This run uses the IHP SG13G2 PDK with a modified .lib file. The gates' delay, capacitance and power values were changed, so the results differ from those of the original IHP SG13G2. The other PDK files (.lef, .gds, wire RC) are unchanged.

## config.mk

```make
export PLATFORM = ihp-sg13g2
export DESIGN_NAME = instr_fetch
export DESIGN_NICKNAME = d
export VERILOG_FILES = /design/src/rtl/instr_fetch.sv
export SDC_FILE = /design/constraint.sdc
export NUM_CORES = 1
export LEC_CHECK = 0
export BUFFER_PORTS_ARGS = -buffer_cell sg13g2_buf_2
export CORE_MARGIN = 17
export CORE_UTILIZATION = 30
export DETAILED_ROUTE_END_ITERATION = 8
export GPL_TIMING_DRIVEN = 0
export LIB_FILES = /design/modified/sg13g2_stdcell_typ_1p20V_25C.lib
export MAX_ROUTING_LAYER = Metal4
export PLACE_DENSITY = 0.62
export SYNTH_ARGS = -nofsm -noshare
export SYNTH_HDL_FRONTEND = slang
export SYNTH_SLANG_ARGS = --single-unit
```

## constraint.sdc

```tcl
create_clock -name clk -period 2.1 [get_ports clk]
set_input_delay 0.315 -clock clk [delete_from_list [all_inputs] [get_ports clk]]
set_output_delay 0.315 -clock clk [all_outputs]
set_load 0.01 [all_outputs]
```

## src/rtl/instr_fetch.sv

```systemverilog
// Instruction fetch unit for the LEGv8 datapath: owns the PC, fetches one
// instruction word per req/ack handshake and presents it to decode.
module instr_fetch #(
    parameter logic [63:0] RESET_PC = 64'h0
) (
    input  logic        clk,
    input  logic        rst_n,
    input  logic        halt,
    output logic        imem_req,
    output logic [63:0] imem_addr,
    input  logic        imem_ack,
    input  logic [31:0] imem_rdata,
    output logic [31:0] instr,
    output logic        instr_valid,
    input  logic        instr_ready,
    output logic [63:0] pc,
    output logic [63:0] link_addr,
    input  logic        BrTaken,
    input  logic        UncondBr,
    input  logic        BR,
    input  logic [63:0] br_target
);

    typedef enum logic [1:0] {
        IDLE,
        REQ,
        HOLD
    } state_e;

    state_e      state_q, state_d;
    logic [63:0] pc_q, pc_d;
    logic [31:0] instr_q, instr_d;
    logic [63:0] br_offset;
    logic [63:0] next_pc;

    // Word offsets scaled to bytes: imm26 for B/BL, imm19 for CBZ/B.cond.
    always_comb begin
        br_offset = '0;
        if (UncondBr) begin
            br_offset = {{36{instr_q[25]}}, instr_q[25:0], 2'b00};
        end else begin
            br_offset = {{43{instr_q[23]}}, instr_q[23:5], 2'b00};
        end
    end

    // if/else chain so an unknown BR/BrTaken falls through to pc + 4.
    always_comb begin
        next_pc = pc_q + 64'd4;
        if (BR) begin
            next_pc = {br_target[63:2], 2'b00};
        end else if (BrTaken) begin
            next_pc = pc_q + br_offset;
        end
    end

    always_comb begin
        state_d = state_q;
        pc_d    = pc_q;
        instr_d = instr_q;
        unique case (state_q)
            IDLE: begin
                if (!halt) begin
                    state_d = REQ;
                end
            end
            REQ: begin
                if (imem_ack) begin
                    instr_d = imem_rdata;
                    state_d = HOLD;
                end
            end
            HOLD: begin
                if (instr_ready) begin
                    pc_d    = next_pc;
                    state_d = halt ? IDLE : REQ;
                end
            end
            default: state_d = IDLE;
        endcase
    end

    always_ff @(posedge clk or negedge rst_n) begin
        if (!rst_n) begin
            state_q <= IDLE;
            pc_q    <= RESET_PC;
            instr_q <= '0;
        end else begin
            state_q <= state_d;
            pc_q    <= pc_d;
            instr_q <= instr_d;
        end
    end

    assign imem_req    = (state_q == REQ);
    assign imem_addr   = pc_q;
    assign instr       = instr_q;
    assign instr_valid = (state_q == HOLD);
    assign pc          = pc_q;
    assign link_addr   = pc_q + 64'd4;

endmodule

```

## ihp-sg13g2_excerpts/config.mk

```make
# Excerpt of ihp-sg13g2/config.mk
# A value set with ?= is a default, which the design's own settings replace.
export DONT_USE_CELLS += \
sg13g2_lgcp_1 \
sg13g2_sighold \
sg13g2_slgcp_1 \
sg13g2_dfrbp_2
export IO_PLACER_V ?= Metal2
export IO_PLACER_H ?= Metal3
export CORE_MARGIN ?= 17.5
export PLACE_DENSITY ?= 0.65
export MIN_ROUTING_LAYER    ?= Metal2
export MAX_ROUTING_LAYER    ?= Metal5
```

## ihp-sg13g2_excerpts/tech.lef

```lef
# Excerpt of ihp-sg13g2/lef/sg13g2_tech.lef
LAYER Metal1
  TYPE ROUTING ;
  DIRECTION HORIZONTAL ;
  PITCH 0.42 ;
  WIDTH 0.16 ;
END Metal1
LAYER Metal2
  TYPE ROUTING ;
  DIRECTION VERTICAL ;
  PITCH 0.48 ;
  WIDTH 0.20 ;
END Metal2
LAYER Metal3
  TYPE ROUTING ;
  DIRECTION HORIZONTAL ;
  PITCH 0.42 ;
  WIDTH 0.20 ;
END Metal3
LAYER Metal4
  TYPE ROUTING ;
  DIRECTION VERTICAL ;
  PITCH 0.48 ;
  WIDTH 0.20 ;
END Metal4
LAYER Metal5
  TYPE ROUTING ;
  DIRECTION HORIZONTAL ;
  PITCH 0.42 ;
  WIDTH 0.20 ;
END Metal5
# Excerpt of ihp-sg13g2/lef/sg13g2_stdcell.lef
SITE CoreSite
  CLASS CORE ;
  SIZE 0.48 BY 3.78 ;
END CoreSite
```

## ihp-sg13g2_excerpts/setRC.tcl

```tcl
# Excerpt of ihp-sg13g2/setRC.tcl
# Resistance in kohm and capacitance in pF, per um of wire. Final timing uses extracted values instead.
set_layer_rc -layer Metal2 -resistance 2.53519E-03 -capacitance 1.69121E-04
set_layer_rc -layer Metal3 -resistance 1.54329E-03 -capacitance 1.82832E-04
set_layer_rc -layer Metal4 -resistance 6.31424E-04 -capacitance 1.66454E-04
set_layer_rc -layer Metal5 -resistance 6.84051E-04 -capacitance 8.57431E-05
set_wire_rc -signal -resistance 2.07259E-03 -capacitance 1.73072E-04
set_wire_rc -clock -resistance 2.48603E-03 -capacitance 1.44812E-04
```

## ihp-sg13g2_excerpts/modified/cells.lib

```liberty
/* Modified .lib (not the original IHP SG13G2 values) */
/* Excerpt of the modified library that the flow read. Cells: for some kinds of gate, the type with
   the most total area after synthesis of run 1. It also covers part of the worst setup path after
   synthesis of run 1. Some of that path's arcs have their delay table, with only the index points
   near the path's slews and loads. Of an arc's conditions, only those that set its delay on the
   path are kept. The other tables are samples, cut to their first index points. Everything else is
   left out. */
/* /design/modified/sg13g2_stdcell_typ_1p20V_25C.lib (modified) */
library (sg13g2_stdcell_typ_1p20V_25C) {
  delay_model : table_lookup;
  capacitive_load_unit (1,pf);
  leakage_power_unit : "1pW";
  time_unit : "1ns";
  voltage_unit : "1V";
  input_threshold_pct_fall : 50;
  input_threshold_pct_rise : 50;
  nom_voltage : 1.2;
  output_threshold_pct_fall : 50;
  output_threshold_pct_rise : 50;
  slew_lower_threshold_pct_fall : 20;
  slew_lower_threshold_pct_rise : 20;
  slew_upper_threshold_pct_fall : 80;
  slew_upper_threshold_pct_rise : 80;
  power_lut_template (POWER_7x7ds1) {
    variable_1 : input_transition_time;
    variable_2 : total_output_net_capacitance;
  }
  lu_table_template (TIMING_DELAY_7x7ds1) {
    variable_1 : input_net_transition;
    variable_2 : total_output_net_capacitance;
  }
  power_lut_template (passive_POWER_7x1ds1) {
    variable_1 : input_transition_time;
  }
  cell (sg13g2_a21oi_1) {
    area : 9.072;
    cell_leakage_power : 62.9624;
    pin (Y) {
      direction : "output";
      function : "!((A1*A2)+B1)";
      timing () {
        related_pin : "A1";
        timing_sense : negative_unate;
        timing_type : combinational;
        cell_rise (TIMING_DELAY_7x7ds1) {
          index_1 ("0.0186, 0.0966");
          index_2 ("0.001, 0.0234, 0.039");
          values ( \
            "0.0473793, 0.18049, 0.271423", \
            "0.0733743, 0.213274, 0.304635" \
          );
        }
      }
    }
    pin (A1) {
      direction : "input";
      capacitance : 0.00295364;
      rise_capacitance : 0.0029262;
      fall_capacitance : 0.00298108;
    }
    pin (A2) {
      direction : "input";
      capacitance : 0.0029885;
      rise_capacitance : 0.0030339;
      fall_capacitance : 0.0029431;
    }
    pin (B1) {
      direction : "input";
      capacitance : 0.00282072;
      rise_capacitance : 0.00288982;
      fall_capacitance : 0.00275163;
    }
  }
  cell (sg13g2_and2_1) {
    area : 9.072;
    cell_leakage_power : 82.566;
    pin (X) {
      direction : "output";
      function : "(A*B)";
    }
    pin (A) {
      direction : "input";
      capacitance : 0.0029748;
      rise_capacitance : 0.00297691;
      fall_capacitance : 0.00297267;
    }
    pin (B) {
      direction : "input";
      capacitance : 0.00296726;
      rise_capacitance : 0.00302971;
      fall_capacitance : 0.00290481;
    }
  }
  cell (sg13g2_and2_2) {
    area : 10.8864;
    pin (X) {
      direction : "output";
      function : "(A*B)";
      timing () {
        related_pin : "B";
        timing_sense : positive_unate;
        timing_type : combinational;
        cell_rise (TIMING_DELAY_7x7ds1) {
          index_1 ("0.0186, 0.0966");
          index_2 ("0.001, 0.0468");
          values ( \
            "0.0760159, 0.144512", \
            "0.105588, 0.174705" \
          );
        }
      }
    }
    pin (A) {
      direction : "input";
      capacitance : 0.00297021;
      rise_capacitance : 0.00297489;
      fall_capacitance : 0.00296552;
    }
    pin (B) {
      direction : "input";
      capacitance : 0.00298727;
      rise_capacitance : 0.00305535;
      fall_capacitance : 0.00291919;
    }
  }
  cell (sg13g2_buf_1) {
    area : 7.2576;
    cell_leakage_power : 79.4282;
    pin (X) {
      direction : "output";
      function : "A";
      internal_power () {
        related_pin : "A";
        rise_power (POWER_7x7ds1) {
          index_1 ("0.0186, 0.0966");
          index_2 ("0.001, 0.0234, 0.039");
          values ( \
            "0.0034858, 0.0037359, 0.00372947", \
            "0.00332026, 0.00352526, 0.00357211" \
          );
        }
      }
    }
    pin (A) {
      direction : "input";
      capacitance : 0.00192388;
      rise_capacitance : 0.00194882;
      fall_capacitance : 0.00189894;
    }
  }
  cell (sg13g2_buf_8) {
    area : 23.5872;
    pin (X) {
      direction : "output";
      function : "A";
      timing () {
        related_pin : "A";
        timing_sense : positive_unate;
        timing_type : combinational;
        cell_fall (TIMING_DELAY_7x7ds1) {
          index_1 ("0.0186, 0.0966");
          index_2 ("0.001, 0.1872");
          values ( \
            "0.0554759, 0.113154", \
            "0.0881742, 0.146917" \
          );
        }
      }
    }
    pin (A) {
      direction : "input";
      capacitance : 0.00728091;
      rise_capacitance : 0.00740252;
      fall_capacitance : 0.00715931;
    }
  }
  cell (sg13g2_dfrbpq_1) {
    area : 48.9888;
    cell_leakage_power : 474.78;
    pin (Q) {
      direction : "output";
      function : "IQ";
      timing () {
        related_pin : "CLK";
        timing_sense : non_unate;
        timing_type : rising_edge;
        cell_rise (TIMING_DELAY_7x7ds1) {
          index_1 ("0.0186, 0.0966");
          index_2 ("0.001, 0.0234, 0.039");
          values ( \
            "0.103166, 0.146227, 0.174816", \
            "0.127963, 0.171403, 0.200068" \
          );
        }
      }
    }
    pin (CLK) {
      direction : "input";
      capacitance : 0.00285277;
      rise_capacitance : 0.00305843;
      fall_capacitance : 0.00261283;
      internal_power () {
        rise_power (passive_POWER_7x1ds1) {
          index_1 ("0.0186, 0.0966, 0.174");
          values ( \
            "0.00784323, 0.00756895, 0.0075877" \
          );
        }
      }
    }
    pin (D) {
      direction : "input";
      capacitance : 0.00146221;
      rise_capacitance : 0.00145182;
      fall_capacitance : 0.00147261;
    }
    pin (RESET_B) {
      direction : "input";
      capacitance : 0.00523926;
      rise_capacitance : 0.00524949;
      fall_capacitance : 0.00523073;
    }
    ff (IQ,IQN) {
      clear : "RESET_B'";
      clocked_on : "CLK";
      next_state : "D";
    }
  }
  cell (sg13g2_inv_1) {
    area : 5.4432;
    cell_leakage_power : 30.2415;
    pin (Y) {
      direction : "output";
      function : "!(A)";
      timing () {
        related_pin : "A";
        timing_sense : negative_unate;
        timing_type : combinational;
        cell_rise (TIMING_DELAY_7x7ds1) {
          index_1 ("0.0186, 0.0966");
          index_2 ("0.001, 0.0234");
          values ( \
            "0.0111049, 0.0458443", \
            "0.02151, 0.0687847" \
          );
        }
      }
    }
    pin (A) {
      direction : "input";
      capacitance : 0.00335492;
      rise_capacitance : 0.00341546;
      fall_capacitance : 0.00329438;
    }
  }
  cell (sg13g2_mux2_1) {
    area : 18.144;
    cell_leakage_power : 108.389;
    pin (X) {
      direction : "output";
      function : "(!S*A0)+(S*A1)";
      timing () {
        related_pin : "A0";
        timing_sense : positive_unate;
        timing_type : combinational;
        cell_rise (TIMING_DELAY_7x7ds1) {
          index_1 ("0.0186, 0.0966, 0.174");
          index_2 ("0.001, 0.0234");
          values ( \
            "0.0738744, 0.139909", \
            "0.107082, 0.173428", \
            "0.12968, 0.196861" \
          );
        }
      }
      internal_power () {
        related_pin : "S";
        rise_power (POWER_7x7ds1) {
          index_1 ("0.0186, 0.0966, 0.174");
          index_2 ("0.001, 0.0234");
          values ( \
            "0.00608144, 0.00633644", \
            "0.00602024, 0.00626231", \
            "0.00599933, 0.00619397" \
          );
        }
      }
    }
    pin (A0) {
      direction : "input";
      capacitance : 0.00266933;
      rise_capacitance : 0.00271009;
      fall_capacitance : 0.00262856;
    }
    pin (A1) {
      direction : "input";
      capacitance : 0.00276923;
      rise_capacitance : 0.00280982;
      fall_capacitance : 0.00272863;
    }
    pin (S) {
      direction : "input";
      capacitance : 0.0048483;
      rise_capacitance : 0.00489273;
      fall_capacitance : 0.00480387;
    }
  }
  cell (sg13g2_nand2_1) {
    area : 7.2576;
    cell_leakage_power : 59.3093;
    pin (Y) {
      direction : "output";
      function : "!(A*B)";
    }
    pin (A) {
      direction : "input";
      capacitance : 0.00245304;
      rise_capacitance : 0.00248849;
      fall_capacitance : 0.00241759;
    }
    pin (B) {
      direction : "input";
      capacitance : 0.0025314;
      rise_capacitance : 0.00263163;
      fall_capacitance : 0.00243117;
    }
  }
  cell (sg13g2_nand2_2) {
    area : 10.8864;
    pin (Y) {
      direction : "output";
      function : "!(A*B)";
      timing () {
        related_pin : "B";
        timing_sense : negative_unate;
        timing_type : combinational;
        cell_fall (TIMING_DELAY_7x7ds1) {
          index_1 ("0.0186, 0.0966");
          index_2 ("0.001, 0.0468");
          values ( \
            "0.0285088, 0.113207", \
            "0.0487522, 0.14463" \
          );
        }
      }
    }
    pin (A) {
      direction : "input";
      capacitance : 0.00475288;
      rise_capacitance : 0.00483159;
      fall_capacitance : 0.00467418;
    }
    pin (B) {
      direction : "input";
      capacitance : 0.00485616;
      rise_capacitance : 0.00505946;
      fall_capacitance : 0.00465286;
    }
  }
  cell (sg13g2_nor2_1) {
    area : 7.2576;
    cell_leakage_power : 38.1448;
    pin (Y) {
      direction : "output";
      function : "!(A+B)";
    }
    pin (A) {
      direction : "input";
      capacitance : 0.00288865;
      rise_capacitance : 0.00286157;
      fall_capacitance : 0.00291572;
    }
    pin (B) {
      direction : "input";
      capacitance : 0.00277311;
      rise_capacitance : 0.00284313;
      fall_capacitance : 0.00270307;
    }
  }
  cell (sg13g2_nor3_2) {
    area : 16.3296;
    pin (Y) {
      direction : "output";
      function : "!(A+B+C)";
      timing () {
        related_pin : "C";
        timing_sense : negative_unate;
        timing_type : combinational;
        cell_rise (TIMING_DELAY_7x7ds1) {
          index_1 ("0.0186, 0.0966, 0.174");
          index_2 ("0.001, 0.0468, 0.078");
          values ( \
            "0.0472239, 0.258597, 0.398574", \
            "0.0709179, 0.288496, 0.429205", \
            "0.0854669, 0.319717, 0.460368" \
          );
        }
      }
    }
    pin (A) {
      direction : "input";
      capacitance : 0.00547171;
      rise_capacitance : 0.00540921;
      fall_capacitance : 0.0055342;
    }
    pin (B) {
      direction : "input";
      capacitance : 0.00546421;
      rise_capacitance : 0.00546264;
      fall_capacitance : 0.00546577;
    }
    pin (C) {
      direction : "input";
      capacitance : 0.00529326;
      rise_capacitance : 0.00545599;
      fall_capacitance : 0.00513051;
    }
  }
  cell (sg13g2_o21ai_1) {
    area : 9.072;
    cell_leakage_power : 63.32;
    pin (Y) {
      direction : "output";
      function : "!((A1+A2)*B1)";
      timing () {
        related_pin : "A1";
        timing_sense : negative_unate;
        timing_type : combinational;
        cell_rise (TIMING_DELAY_7x7ds1) {
          index_1 ("0.0186, 0.0966, 0.174");
          index_2 ("0.001, 0.0234, 0.039");
          values ( \
            "0.0441154, 0.147594, 0.218449", \
            "0.0629299, 0.168981, 0.240024", \
            "0.0751634, 0.187285, 0.258587" \
          );
        }
      }
    }
    pin (A1) {
      direction : "input";
      capacitance : 0.00387728;
      rise_capacitance : 0.00398381;
      fall_capacitance : 0.00377076;
    }
    pin (A2) {
      direction : "input";
      capacitance : 0.00384169;
      rise_capacitance : 0.00405667;
      fall_capacitance : 0.00362671;
    }
    pin (B1) {
      direction : "input";
      capacitance : 0.00369107;
      rise_capacitance : 0.00379456;
      fall_capacitance : 0.00358759;
    }
  }
  cell (sg13g2_or4_1) {
    area : 14.5152;
    cell_leakage_power : 85.6352;
    pin (X) {
      direction : "output";
      function : "(A+B+C+D)";
      timing () {
        related_pin : "A";
        timing_sense : positive_unate;
        timing_type : combinational;
        cell_rise (TIMING_DELAY_7x7ds1) {
          index_1 ("0.0186, 0.0966");
          index_2 ("0.001, 0.0234, 0.039");
          values ( \
            "0.0574175, 0.116612, 0.15417", \
            "0.0940355, 0.1531, 0.19067" \
          );
        }
      }
    }
    pin (A) {
      direction : "input";
      capacitance : 0.00261373;
      rise_capacitance : 0.00262703;
      fall_capacitance : 0.00260043;
    }
    pin (B) {
      direction : "input";
      capacitance : 0.00252212;
      rise_capacitance : 0.00255757;
      fall_capacitance : 0.00248668;
    }
    pin (C) {
      direction : "input";
      capacitance : 0.00248903;
      rise_capacitance : 0.00254052;
      fall_capacitance : 0.00243755;
    }
    pin (D) {
      direction : "input";
      capacitance : 0.00240611;
      rise_capacitance : 0.00251144;
      fall_capacitance : 0.00230079;
    }
  }
  cell (sg13g2_tielo) {
    area : 7.2576;
    cell_leakage_power : 56.1126;
    pin (L_LO) {
      direction : "output";
      function : "0";
    }
  }
  cell (sg13g2_xnor2_1) {
    area : 14.5152;
    cell_leakage_power : 112.965;
    pin (Y) {
      direction : "output";
      function : "!(A^B)";
    }
    pin (A) {
      direction : "input";
      capacitance : 0.00528448;
      rise_capacitance : 0.00531568;
      fall_capacitance : 0.00525328;
    }
    pin (B) {
      direction : "input";
      capacitance : 0.00478301;
      rise_capacitance : 0.00480303;
      fall_capacitance : 0.00476299;
    }
  }
  cell (sg13g2_xor2_1) {
    area : 14.5152;
    pin (X) {
      direction : "output";
      function : "(A^B)";
      timing () {
        related_pin : "B";
        timing_sense : positive_unate;
        timing_type : combinational;
        when : "!A";
        cell_rise (TIMING_DELAY_7x7ds1) {
          index_1 ("0.0186, 0.0966, 0.174");
          index_2 ("0.001, 0.0234");
          values ( \
            "0.0553955, 0.150477", \
            "0.0785702, 0.175259", \
            "0.0943263, 0.191071" \
          );
        }
      }
    }
    pin (A) {
      direction : "input";
      capacitance : 0.00540055;
      rise_capacitance : 0.00546483;
      fall_capacitance : 0.00533627;
    }
    pin (B) {
      direction : "input";
      capacitance : 0.00482747;
      rise_capacitance : 0.00490376;
      fall_capacitance : 0.00475118;
    }
  }
}
```

(results with the modified .lib)
; Cells and area after synthesis of run 1, for the excerpt's cell types
[synth_cell_usage]
columns = lib_cell, count, area_um2
row1 = dfrbpq_1, 96, 4702.9
row2 = mux2_1, 83, 1506.0
row3 = buf_1, 204, 1480.6
row4 = o21ai_1, 142, 1288.2
row5 = xnor2_1, 78, 1132.2
row6 = nand2_1, 136, 987.0
row7 = nor2_1, 117, 849.1
row8 = a21oi_1, 79, 716.7
row9 = xor2_1, 30, 435.5
row10 = inv_1, 57, 310.3
row11 = or4_1, 21, 304.8
row12 = and2_1, 28, 254.0
row13 = buf_8, 9, 212.3
row14 = nor3_2, 2, 32.7
row15 = and2_2, 2, 21.8
row16 = nand2_2, 2, 21.8
row17 = tielo, 1, 7.3
row18 = types not in the excerpt (20), 456, 4913.0
row19 = all cells, 1543, 19176.0

; Worst setup path after synthesis of run 1, arc by arc
; Ideal clock, no wire load.
[synth_path_start]
path_type = register -> output
launch_clock_arrival_ns = 0.0000
[synth_arcs]
columns = lib_cell, pins, edges, input_transition_ns, output_load_pF, arc_delay_ns, t_out_ns
row1 = dfrbpq_1, CLK to Q, rise to rise, 0.0000, 0.0194, 0.1325, 0.1325
row2 = buf_8, A to X, rise to rise, 0.0578, 0.0221, 0.0732, 0.2057
row3 = nand4_1, D to Y, rise to fall, 0.0232, 0.0131, 0.1538, 0.3594
row4 = nor4_2, B to Y, fall to rise, 0.1506, 0.0161, 0.2402, 0.5996
row5 = and4_1, C to X, rise to rise, 0.2041, 0.0023, 0.1733, 0.7729
row6 = buf_2, A to X, rise to rise, 0.0339, 0.0151, 0.0749, 0.8478
row7 = and4_1, A to X, rise to rise, 0.0378, 0.0074, 0.1275, 0.9753
row8 = buf_8, A to X, rise to rise, 0.0496, 0.0220, 0.0696, 1.0449
row9 = nand2_2, B to Y, rise to fall, 0.0228, 0.0072, 0.0411, 1.0860
row10 = buf_8, A to X, fall to fall, 0.0352, 0.0366, 0.0735, 1.1595
row11 = nor3_2, C to Y, fall to rise, 0.0261, 0.0162, 0.1199, 1.2794
row12 = and3_1, C to X, rise to rise, 0.1421, 0.0074, 0.1462, 1.4256
row13 = buf_8, A to X, rise to rise, 0.0441, 0.0166, 0.0654, 1.4911
row14 = and2_2, B to X, rise to rise, 0.0203, 0.0120, 0.0931, 1.5842
row15 = xor2_1, B to X, rise to rise, 0.0395, 0.0100, 0.1000, 1.6842
[synth_path_end]
arrival_time_ns = 1.6842
required_time_ns = 1.7850
setup_slack_ns = 0.1008

(results with the modified .lib)
==> results of run 1 <==
[state kept, by name, summed over array words and instances (netlist names)]
| register | count |
|---|---|
| imem_addr | 62 |
| state_q | 2 |
| instr | 32 |
[metrics by stage]
stage          cells  hold slack (ps)  TNS [ps]  util, %  area (um2)
6_report        2164              168     -1170     41.5       26100
2_1_floorplan   1548              206         0        -       19200
5_1_grt         2164              148     -4990     41.5       26100
4_1_cts         2077              138     -1870     39.4       24800
3_5_place_dp    1985              220    -40840     36.5       23000
3_3_place_gp    1866              213     -7560     35.1       22100
[kinds of logic (layout without fill, tap and decap cells)]
family | Yosys count | in the layout | share of synthesized area, %
compound gates | 333 | 333 | 17.6
xor+xnor | 108 | 108 | 8.18
buf+inv | 292 | 908 | 11.8
simple gates | 630 | 630 | 30.1
mux | 83 | 83 | 7.85
flops | 96 | 96 | 24.5
other cells | 1 | 6 | 0.0378
[cells in the mapped netlist, drive strengths merged]
| master | n | share of area [%] |
|---|---|---|
| or4 | 21 | 1.6 |
| a22oi | 58 | 3.3 |
| nand3 | 73 | 3.5 |
| nor4 | 34 | 2.2 |
| a21oi | 81 | 3.9 |
| and3 | 13 | 0.86 |
| and4 | 15 | 1.1 |
| xor2 | 30 | 2.3 |
| xnor2 | 78 | 5.9 |
| nor3 | 56 | 2.7 |
| nor2 | 118 | 4.5 |
| inv | 57 | 1.6 |
| or3 | 6 | 0.40 |
| a221oi | 24 | 1.8 |
| dfrbpq | 96 | 25 |
| and2 | 30 | 1.4 |
| nand2b | 39 | 1.8 |
| tielo | 1 | 0.038 |
| or2 | 25 | 1.2 |
| mux2 | 83 | 7.9 |
| nand2 | 138 | 5.3 |
| buf | 235 | 10 |
| o21ai | 142 | 6.7 |
| nand4 | 31 | 1.8 |
| a21o | 28 | 1.9 |
| nand3b | 16 | 1.1 |
| nor2b | 15 | 0.71 |
[per-layer routing]
| layer | vias up | wire length, um | share of wire (%) | track usage, % |
|---|---|---|---|---|
| Metal2 | 6762 | 34700 | 44 | 27.7 |
| Metal5 | - | 0 | 0 | - |
| Metal1 | 6617 | - | - | - |
| Metal3 | 1061 | 36100 | 45 | 19.9 |
| Metal4 | 0 | 8830 | 11 | 1.48 |
[how the worst max path moves through the flow]
stage / cells after the start / end / startpoint / slack, ps
after CTS: 17 / link_addr[63] / imem_addr[4]$_DFFE_PN0P_ / -170
after global routing: 14 / link_addr[55] / imem_addr[5]$_DFFE_PN0P_ / -210
after detailed placement: 24 / imem_addr[63]$_DFFE_PN0P_ / UncondBr / -1230
after floorplan: 14 / link_addr[63] / imem_addr[5]$_DFFE_PN0P_ / 100
final: 14 / link_addr[54] / imem_addr[5]$_DFFE_PN0P_ / -110
after global placement: 11 / link_addr[60] / imem_addr[3]$_DFFE_PN0P_ / -450
[power by group]
| part | switching, mW | internal, mW |
|---|---|---|
| Sequential | 0.536 | 2.54 |
| Combinational | 5.65 | 3.03 |
| Clock | 0.622 | 0.693 |
| Total | 6.81 | 6.26 |
[critical path, stage by stage, from the launching register on]
cell and delay, ps:
dfrbpq_2 140, nand4_1 90, buf_2 90, nor4_2 180, and4_2 230, and4_1 160
nand2_2 60, buf_8 70, buf_16 60, buf_2 80, buf_16 70, nor3_2 130
buf_1 100, xor2_1 80, buf_2 90
[final cells by class]
| cell class | count | area share, % |
|---|---|---|
| repair buffers | 621 | 22.4 |
| clock buffers | 17 | 2.87 |
| tie cells | 6 | 0.167 |
| inverters | 57 | 1.19 |
| plain buffers | 213 | 7.19 |
| multi-input cells | 1154 | 48.2 |
| flip-flops and latches | 96 | 18.1 |
[what timing repair did]
| action | in CTS | in global routing |
|---|---|---|
| pin swaps | 40 | 81 |
| setup buffers | 89 | 107 |
| setup endpoints to repair | 89 | 76 |
| gates resized for setup | 121 | 112 |
==> results.tsv, run 1 <==
metric	value	unit
grt_usage	16.6	%
final_common_cell	buf_1	
multiInputGateArea	12600	um2
syn_area	19200	um2
reg2reg_to	imem_addr[47]$_DFFE_PN0P_	
firstDrtPassIters	5	
grt_start_max_net_pins	17	
ys_seq_area_share	24.5	%
cts-buffers-inserted	17	
detail-route-antenna-nets	0	
syn_inst	1543	
antenna_cells	0	
cts_max_path_buffers	2	
finalWeightedCongestion	0.723	
skew	7.15	ps
antenna_found_initial	0	
drv_fanout	1	
startpoint_type	flip-flop	
seq_area	4720	um2
coreArea	63000	um2
outcome	finished, violations left	
finalPower	13.1	mW
fp.dieH	287	um
critPathRequiredTime	1780	ps
grt_pass1_vias	13429	
nWellTaps	0	
hpwlAfterDp	63600	um
pre_cts_ws	-1230	ps
insertion_delay	260	ps
slew_headroom	70.8	%
synth_cell_types	37	
finalHoldViolations	0	
ir_drop	18.8	mV
overflow	0	
hold_class	input port to flip-flop	
cts_root_buf	buf_8	
synth.avg_cell_area	12.4	um2
slew_violations	0	
placementRows	66	
path_clk_slew	30	ps
leakagePower	2260	nW
cp-end-kind	primary output	
grt_setup_unrepaired	true	
io_buffers	318	
fmax	0.453	GHz
timing.rr.start	instr[20]$_DFFE_PN0P_	
worstHoldEndpoint	state_q[0]$_DFFE_PN0P_	
tightest_slew	732	ps
rrSetupSlack	20	ps
arrival	1890	ps
power_density	500	nW/um2
dieArea	82300	um2
setup_viol	26	
ys_seq_elements	96	
initial_core_util	30.4	%
cts.hold.buffers_added	0	
num-fill-cells	4092	
finalWirelength	79700	um
min_period	2210	ps
grt_pass1_wl	109000	um
r2r_cells	16	
dr_total_vias	14440	
min_period_over_period	105	%
viasPerCell	6.67	
cts_tree	done	
violations	fanout limit, setup timing	
final_nets	2270	
drc	0	
yosysWarnings	1	
crit_fanout	8	
wl_per_cell	36.8	um
htreeDepth	4	
cap_violations	0	
dieWidth	287	um
crit_type	flip-flop to primary output	
hp-start	halt	
num_io_pins	330	
areaGrowthSynthToFinish	36.2	%
fin_ws	-106	ps
clock_sinks	96	
drt-initial-drc-count	1331	
final_cell_mix	buf_1, buf_2, o21ai_1	
holdPathStages	2	
drive_gt1_share	24.9	%
(Power assumes the default switching activity.)
==> run 2, diff against run 1 <==
- PLACE_DENSITY: 0.62 -> 0.61
- SKIP_CTS_REPAIR_TIMING: default -> 1
- SLEW_MARGIN: default -> 20
(results with the modified .lib)
==> results.tsv, run 2 (synthesized netlist as in run 1, its figures left out) <==
metric	value	unit	change
dieArea	82300	um2	unchanged
ir_drop	19.0	mV	+0.99%
num_io_pins	330		unchanged
slew_headroom	71.1	%	+0.25 points
grt_pass1_wl	108000	um	-0.34%
skew	5.06	ps	-2.10 ps
violations	fanout limit, setup timing		
cap_violations	0		unchanged
wl_metal2	34800	um	+0.23%
crit_type	flip-flop to primary output		
tightest_slew	725	ps	-6.37 ps
slew_violations	0		unchanged
largest_reg_flops	62		unchanged
drt-initial-drc-count	1436		+7.9%
power_density	503	nW/um2	+0.43%
dr_total_vias	14184		-1.8%
nWellTaps	0		unchanged
wl_metal3	36900	um	+2.1%
min_period_over_period	115	%	+10 points
final_common_cell	buf_1		
crit_fanout	4		-4
startpoint_type	flip-flop		
path_clk_slew	30	ps	about the same
tns	-5740	ps	-4570 ps
cts-buffers-inserted	17		unchanged
finalWirelength	79800	um	+0.10%
placed_cells	1985		unchanged
wl_per_cell	37.3	um	+1.3%
final_cells	2139		-1.2%
detail-route-antenna-nets	0		unchanged
hpwlAfterDp	64300	um	+1.0%
final_nets	2245		-1.1%
io_buffers	318		unchanged
drive_gt1_share	24.5	%	-0.41 points
hold_class	input port to flip-flop		
cts_tree	done		
grt_pass1_vias	13119		-2.3%
antenna_found_initial	0		unchanged
areaGrowthSynthToFinish	34.5	%	
finalPower	13.0	mW	-0.79%
final_cell_mix	buf_1, buf_2, o21ai_1		
num-fill-cells	4074		-0.44%
fin_ws	-323	ps	-218 ps
grt_setup_unrepaired	true		
setup_viol	50		+92%
clock_sinks	96		unchanged
drv_fanout	1		unchanged
fmax	0.413	GHz	-9.0%
finalHoldViolations	0		unchanged
overflow	0		unchanged
leakagePower	2280	nW	+0.95%
arrival	2110	ps	+220 ps
fp.dieH	287	um	unchanged
insertion_delay	250	ps	about the same
firstDrtPassIters	5		unchanged
antenna_cells	0		unchanged
grt_usage	16.6	%	+0.024 points
grt_start_max_net_pins	17		unchanged
multiInputGateArea	12500	um2	-0.32%
cts_max_path_buffers	2		unchanged
htreeDepth	4		unchanged
min_period	2420	ps	+218 ps
dieWidth	287	um	unchanged
placementRows	66		unchanged
cp-end-kind	primary output		
initial_core_util	30.4	%	unchanged
finalWeightedCongestion	0.704		-2.7%
wl_metal4	8060	um	-8.7%
viasPerCell	6.63		-0.62%
critPathRequiredTime	1780	ps	about the same
cts_root_buf	buf_8		
seq_area	4710	um2	-0.19%
outcome	finished, violations left		
drc	0		unchanged
coreArea	63000	um2	unchanged
-- run 2: final cells by class --
type	count	share of cell area, %
Clock buffer	17	2.90
Tie cell	6	0.169
Timing Repair Buffer	586	21.2
Buffer	223	7.71
Multi-Input combinational cell	1154	48.6
Inverter	57	1.21
Sequential cell	96	18.3
-- run 2: worst paths after layout --
check | startpoint | to | slack (ps) | cells after the start
setup reg to reg | imem_addr[4]$_DFFE_PN0P_ | imem_addr[52]$_DFFE_PN0P_ | -170 | 25
setup / recovery | imem_addr[4]$_DFFE_PN0P_ | link_addr[62] | -320 | 17
hold / removal | halt | state_q[0]$_DFFE_PN0P_ | 180 | 2
min in group asynchronous | rst_n | imem_addr[63]$_DFFE_PN0P_ | 450 | 2
max in group asynchronous | rst_n | instr[19]$_DFFE_PN0P_ | 790 | 6
hold reg to reg | imem_addr[7]$_DFFE_PN0P_ | imem_addr[7]$_DFFE_PN0P_ | 220 | 2
-- run 2: routing by layer --
| metal | track usage (%) | part of all wire, % | vias to the layer above |
|---|---|---|---|
| Metal5 | - | 0 | - |
| Metal4 | 1.38 | 10 | 0 |
| Metal1 | - | - | 6569 |
| Metal2 | 27.5 | 44 | 6693 |
| Metal3 | 20.1 | 46 | 922 |
-- run 2: where the power goes --
group,internal [mW],switching [mW]
combinational,2.99,5.61
clock,0.693,0.618
sequential,2.53,0.531
total,6.21,6.75
-- run 2: worst max-delay path, cell delays in order (launching register included) --
cell and delay [ps]:
dfrbpq_2 120, buf_8 60, nand4_1 100, buf_2 110
nor4_2 230, and4_1 200, buf_8 70, and4_1 130
buf_8 70, nand2_2 40, buf_8 80, buf_16 60
nor3_2 120, and3_1 140, buf_8 60, buf_2 80
xnor2_1 90, buf_2 90
-- run 2: metrics by stage --
stage          hold slack [ps]  utilization [%]  worst slack, ps  cell area [um2]
2_1_floorplan              206                -              101            19200
3_3_place_gp               213             35.1             -417            22100
3_5_place_dp               227             36.5            -1310            23000
4_1_cts                    139             37.6            -1030            23700
5_1_grt                    145             41.0             -444            25800
6_report                   176             41.0             -323            25800
==> run 3, diff against run 2 <==
- PLACE_DENSITY: 0.61 -> 0.59
- TNS_END_PERCENT: default -> 20
- clock period: 2.1 -> 2.7 ns (I/O delays scaled with it)
(results with the modified .lib)
==> results.tsv, run 3 (synthesized netlist as in run 1, its figures left out) <==
metric	value	unit	change
grt_pass1_vias	13125		+0.046%
violations	fanout limit		
setup_viol	0		-100%
finalHoldViolations	0		unchanged
fp.dieH	287	um	unchanged
num_io_pins	330		unchanged
power_density	400	nW/um2	-20%
clock_sinks	96		unchanged
detail-route-antenna-nets	0		unchanged
viasPerCell	6.73		+1.5%
final_cell_mix	buf_2, buf_1, o21ai_1		
critPathRequiredTime	2870	ps	+1090 ps
min_period	2640	ps	
drive_gt1_share	20.3	%	-4.2 points
leakagePower	2370	nW	+3.9%
dieWidth	287	um	unchanged
finalPower	9.57	mW	-26%
dieArea	82300	um2	unchanged
slew_violations	0		unchanged
tightest_slew	754	ps	+28.7 ps
arrival	2810	ps	+700 ps
htreeDepth	4		unchanged
largest_reg_flops	62		unchanged
path_clk_slew	30	ps	about the same
grt_setup_unrepaired	true		
startpoint_type	input port		
areaGrowthSynthToFinish	24.6	%	
nWellTaps	0		unchanged
final_nets	2117		-5.7%
coreArea	63000	um2	unchanged
crit_fanout	8		+4
power_switching_share	52.7	%	+0.66 points
ir_drop	9.11	mV	-52%
drv_fanout	1		unchanged
antenna_cells	0		unchanged
min_period_over_period	97.8	%	
initial_core_util	30.4	%	unchanged
outcome	finished, violations left		
holdWs	226	ps	+50.4 ps
p_int	4.52	mW	-27%
wl_per_cell	38.2	um	+2.5%
finalWirelength	76900	um	-3.6%
finalWeightedCongestion	0.694		-1.5%
cap_violations	0		unchanged
crit_type	input port to flip-flop		
io_buffers	318		unchanged
cts_root_buf	buf_8		
drt-initial-drc-count	1248		-13%
placementRows	66		unchanged
antenna_found_initial	0		unchanged
grt_start_max_net_pins	17		unchanged
fin_util	37.9	%	-3.0 points
cts_max_path_buffers	2		unchanged
cp-end-kind	flip-flop		
drc	0		unchanged
overflow	0		unchanged
hold_class	flip-flop to flip-flop		
p_clk_share	10.7	%	+0.6 points
firstDrtPassIters	5		unchanged
p_seq_share	24.7	%	+1.1 points
slew_headroom	69.9	%	-1.1 points
cts-buffers-inserted	17		unchanged
fmax	0.379	GHz	
final_common_cell	buf_2		
grt_pass1_wl	107000	um	-1.1%
cts_tree	done		
skew	7.77	ps	+2.71 ps
p_comb_share	64.6	%	-1.7 points
insertion_delay	260	ps	about the same
dr_total_vias	13530		-4.6%
hpwlAfterDp	64100	um	-0.33%
grt_usage	16.4	%	-0.21 points
switchingPower	5.04	mW	-25%
## run 3: cell count changes in the layout (fill, tap and decap cells not counted), moves of 10 or more
cell	change
buf_1	-84
a21oi_1	+13
buf_8	-13
nand2_1	+13
a21oi_2	-13
nand2_2	-13
buf_2	-17
nor2_1	+16
nor2_2	-16
buf_16	-10
## run 3: worst paths after layout
check	endpoint	from	slack, ps	cells after the start
worst max-delay path	imem_addr[46]$_DFFE_PN0P_	UncondBr	60	19
worst min-delay path	state_q[0]$_DFFE_PN0P_	state_q[0]$_DFFE_PN0P_	230	2
worst max register to register	imem_addr[46]$_DFFE_PN0P_	instr[23]$_DFFE_PN0P_	150	17
worst min register to register	state_q[0]$_DFFE_PN0P_	state_q[0]$_DFFE_PN0P_	230	2
max in group asynchronous	instr[17]$_DFFE_PN0P_	rst_n	1510	5
min in group asynchronous	imem_addr[63]$_DFFE_PN0P_	rst_n	500	2
## run 3: final cells by class
cell class	instances	area (um2)
inverter	57	310
sequential	96	4700
multi-input combinational	1154	12200
buffer	233	1940
tie	6	43.5
timing repair buffer	448	3920
fill	4224	39100
clock buffer	17	749
## run 3: metrics by stage
stage                     instances  area [um2]  setup TNS (ps)  setup slack [ps]
after floorplan                1548       19200               0               611
after global placement         1866       22100               0              35.4
after detailed placement       1984       23000          -14680              -759
after CTS                      2001       23700           -7430              -498
after global routing           2011       23900            -150             -82.9
final                          2011       23900               0              58.6
## run 3: routing by layer
| metal | up-vias | global-route usage, % | routed length [um] |
|---|---|---|---|
| Metal4 | 0 | 1.22 | 6950 |
| Metal5 | - | - | 0 |
| Metal2 | 6422 | 27.4 | 34200 |
| Metal3 | 808 | 19.8 | 35800 |
| Metal1 | 6300 | - | - |
## run 3: power by group through the flow
stage | sequential, mW | combinational (mW) | clock [mW]
after floorplan | 2.33 | 3.60 | 0
after global placement | 2.36 | 5.73 | 0
after detailed placement | 2.38 | 5.97 | 0
after CTS | 2.37 | 6.00 | 1.03
after global routing | 2.45 | 6.70 | 1.09
final | 2.37 | 6.18 | 1.02
## run 3: worst max-delay path, cell delays in order
cell	delay (ps)
buf_16	50
buf_4	90
buf_8	80
buf_4	90
buf_4	80
buf_2	110
a21oi_1	90
buf_2	110
buf_1	190
buf_1	170
buf_1	200
buf_1	160
buf_2	160
buf_1	120
buf_1	200
nor4_1	100
nor3_1	220
or4_1	110
nand4_1	80
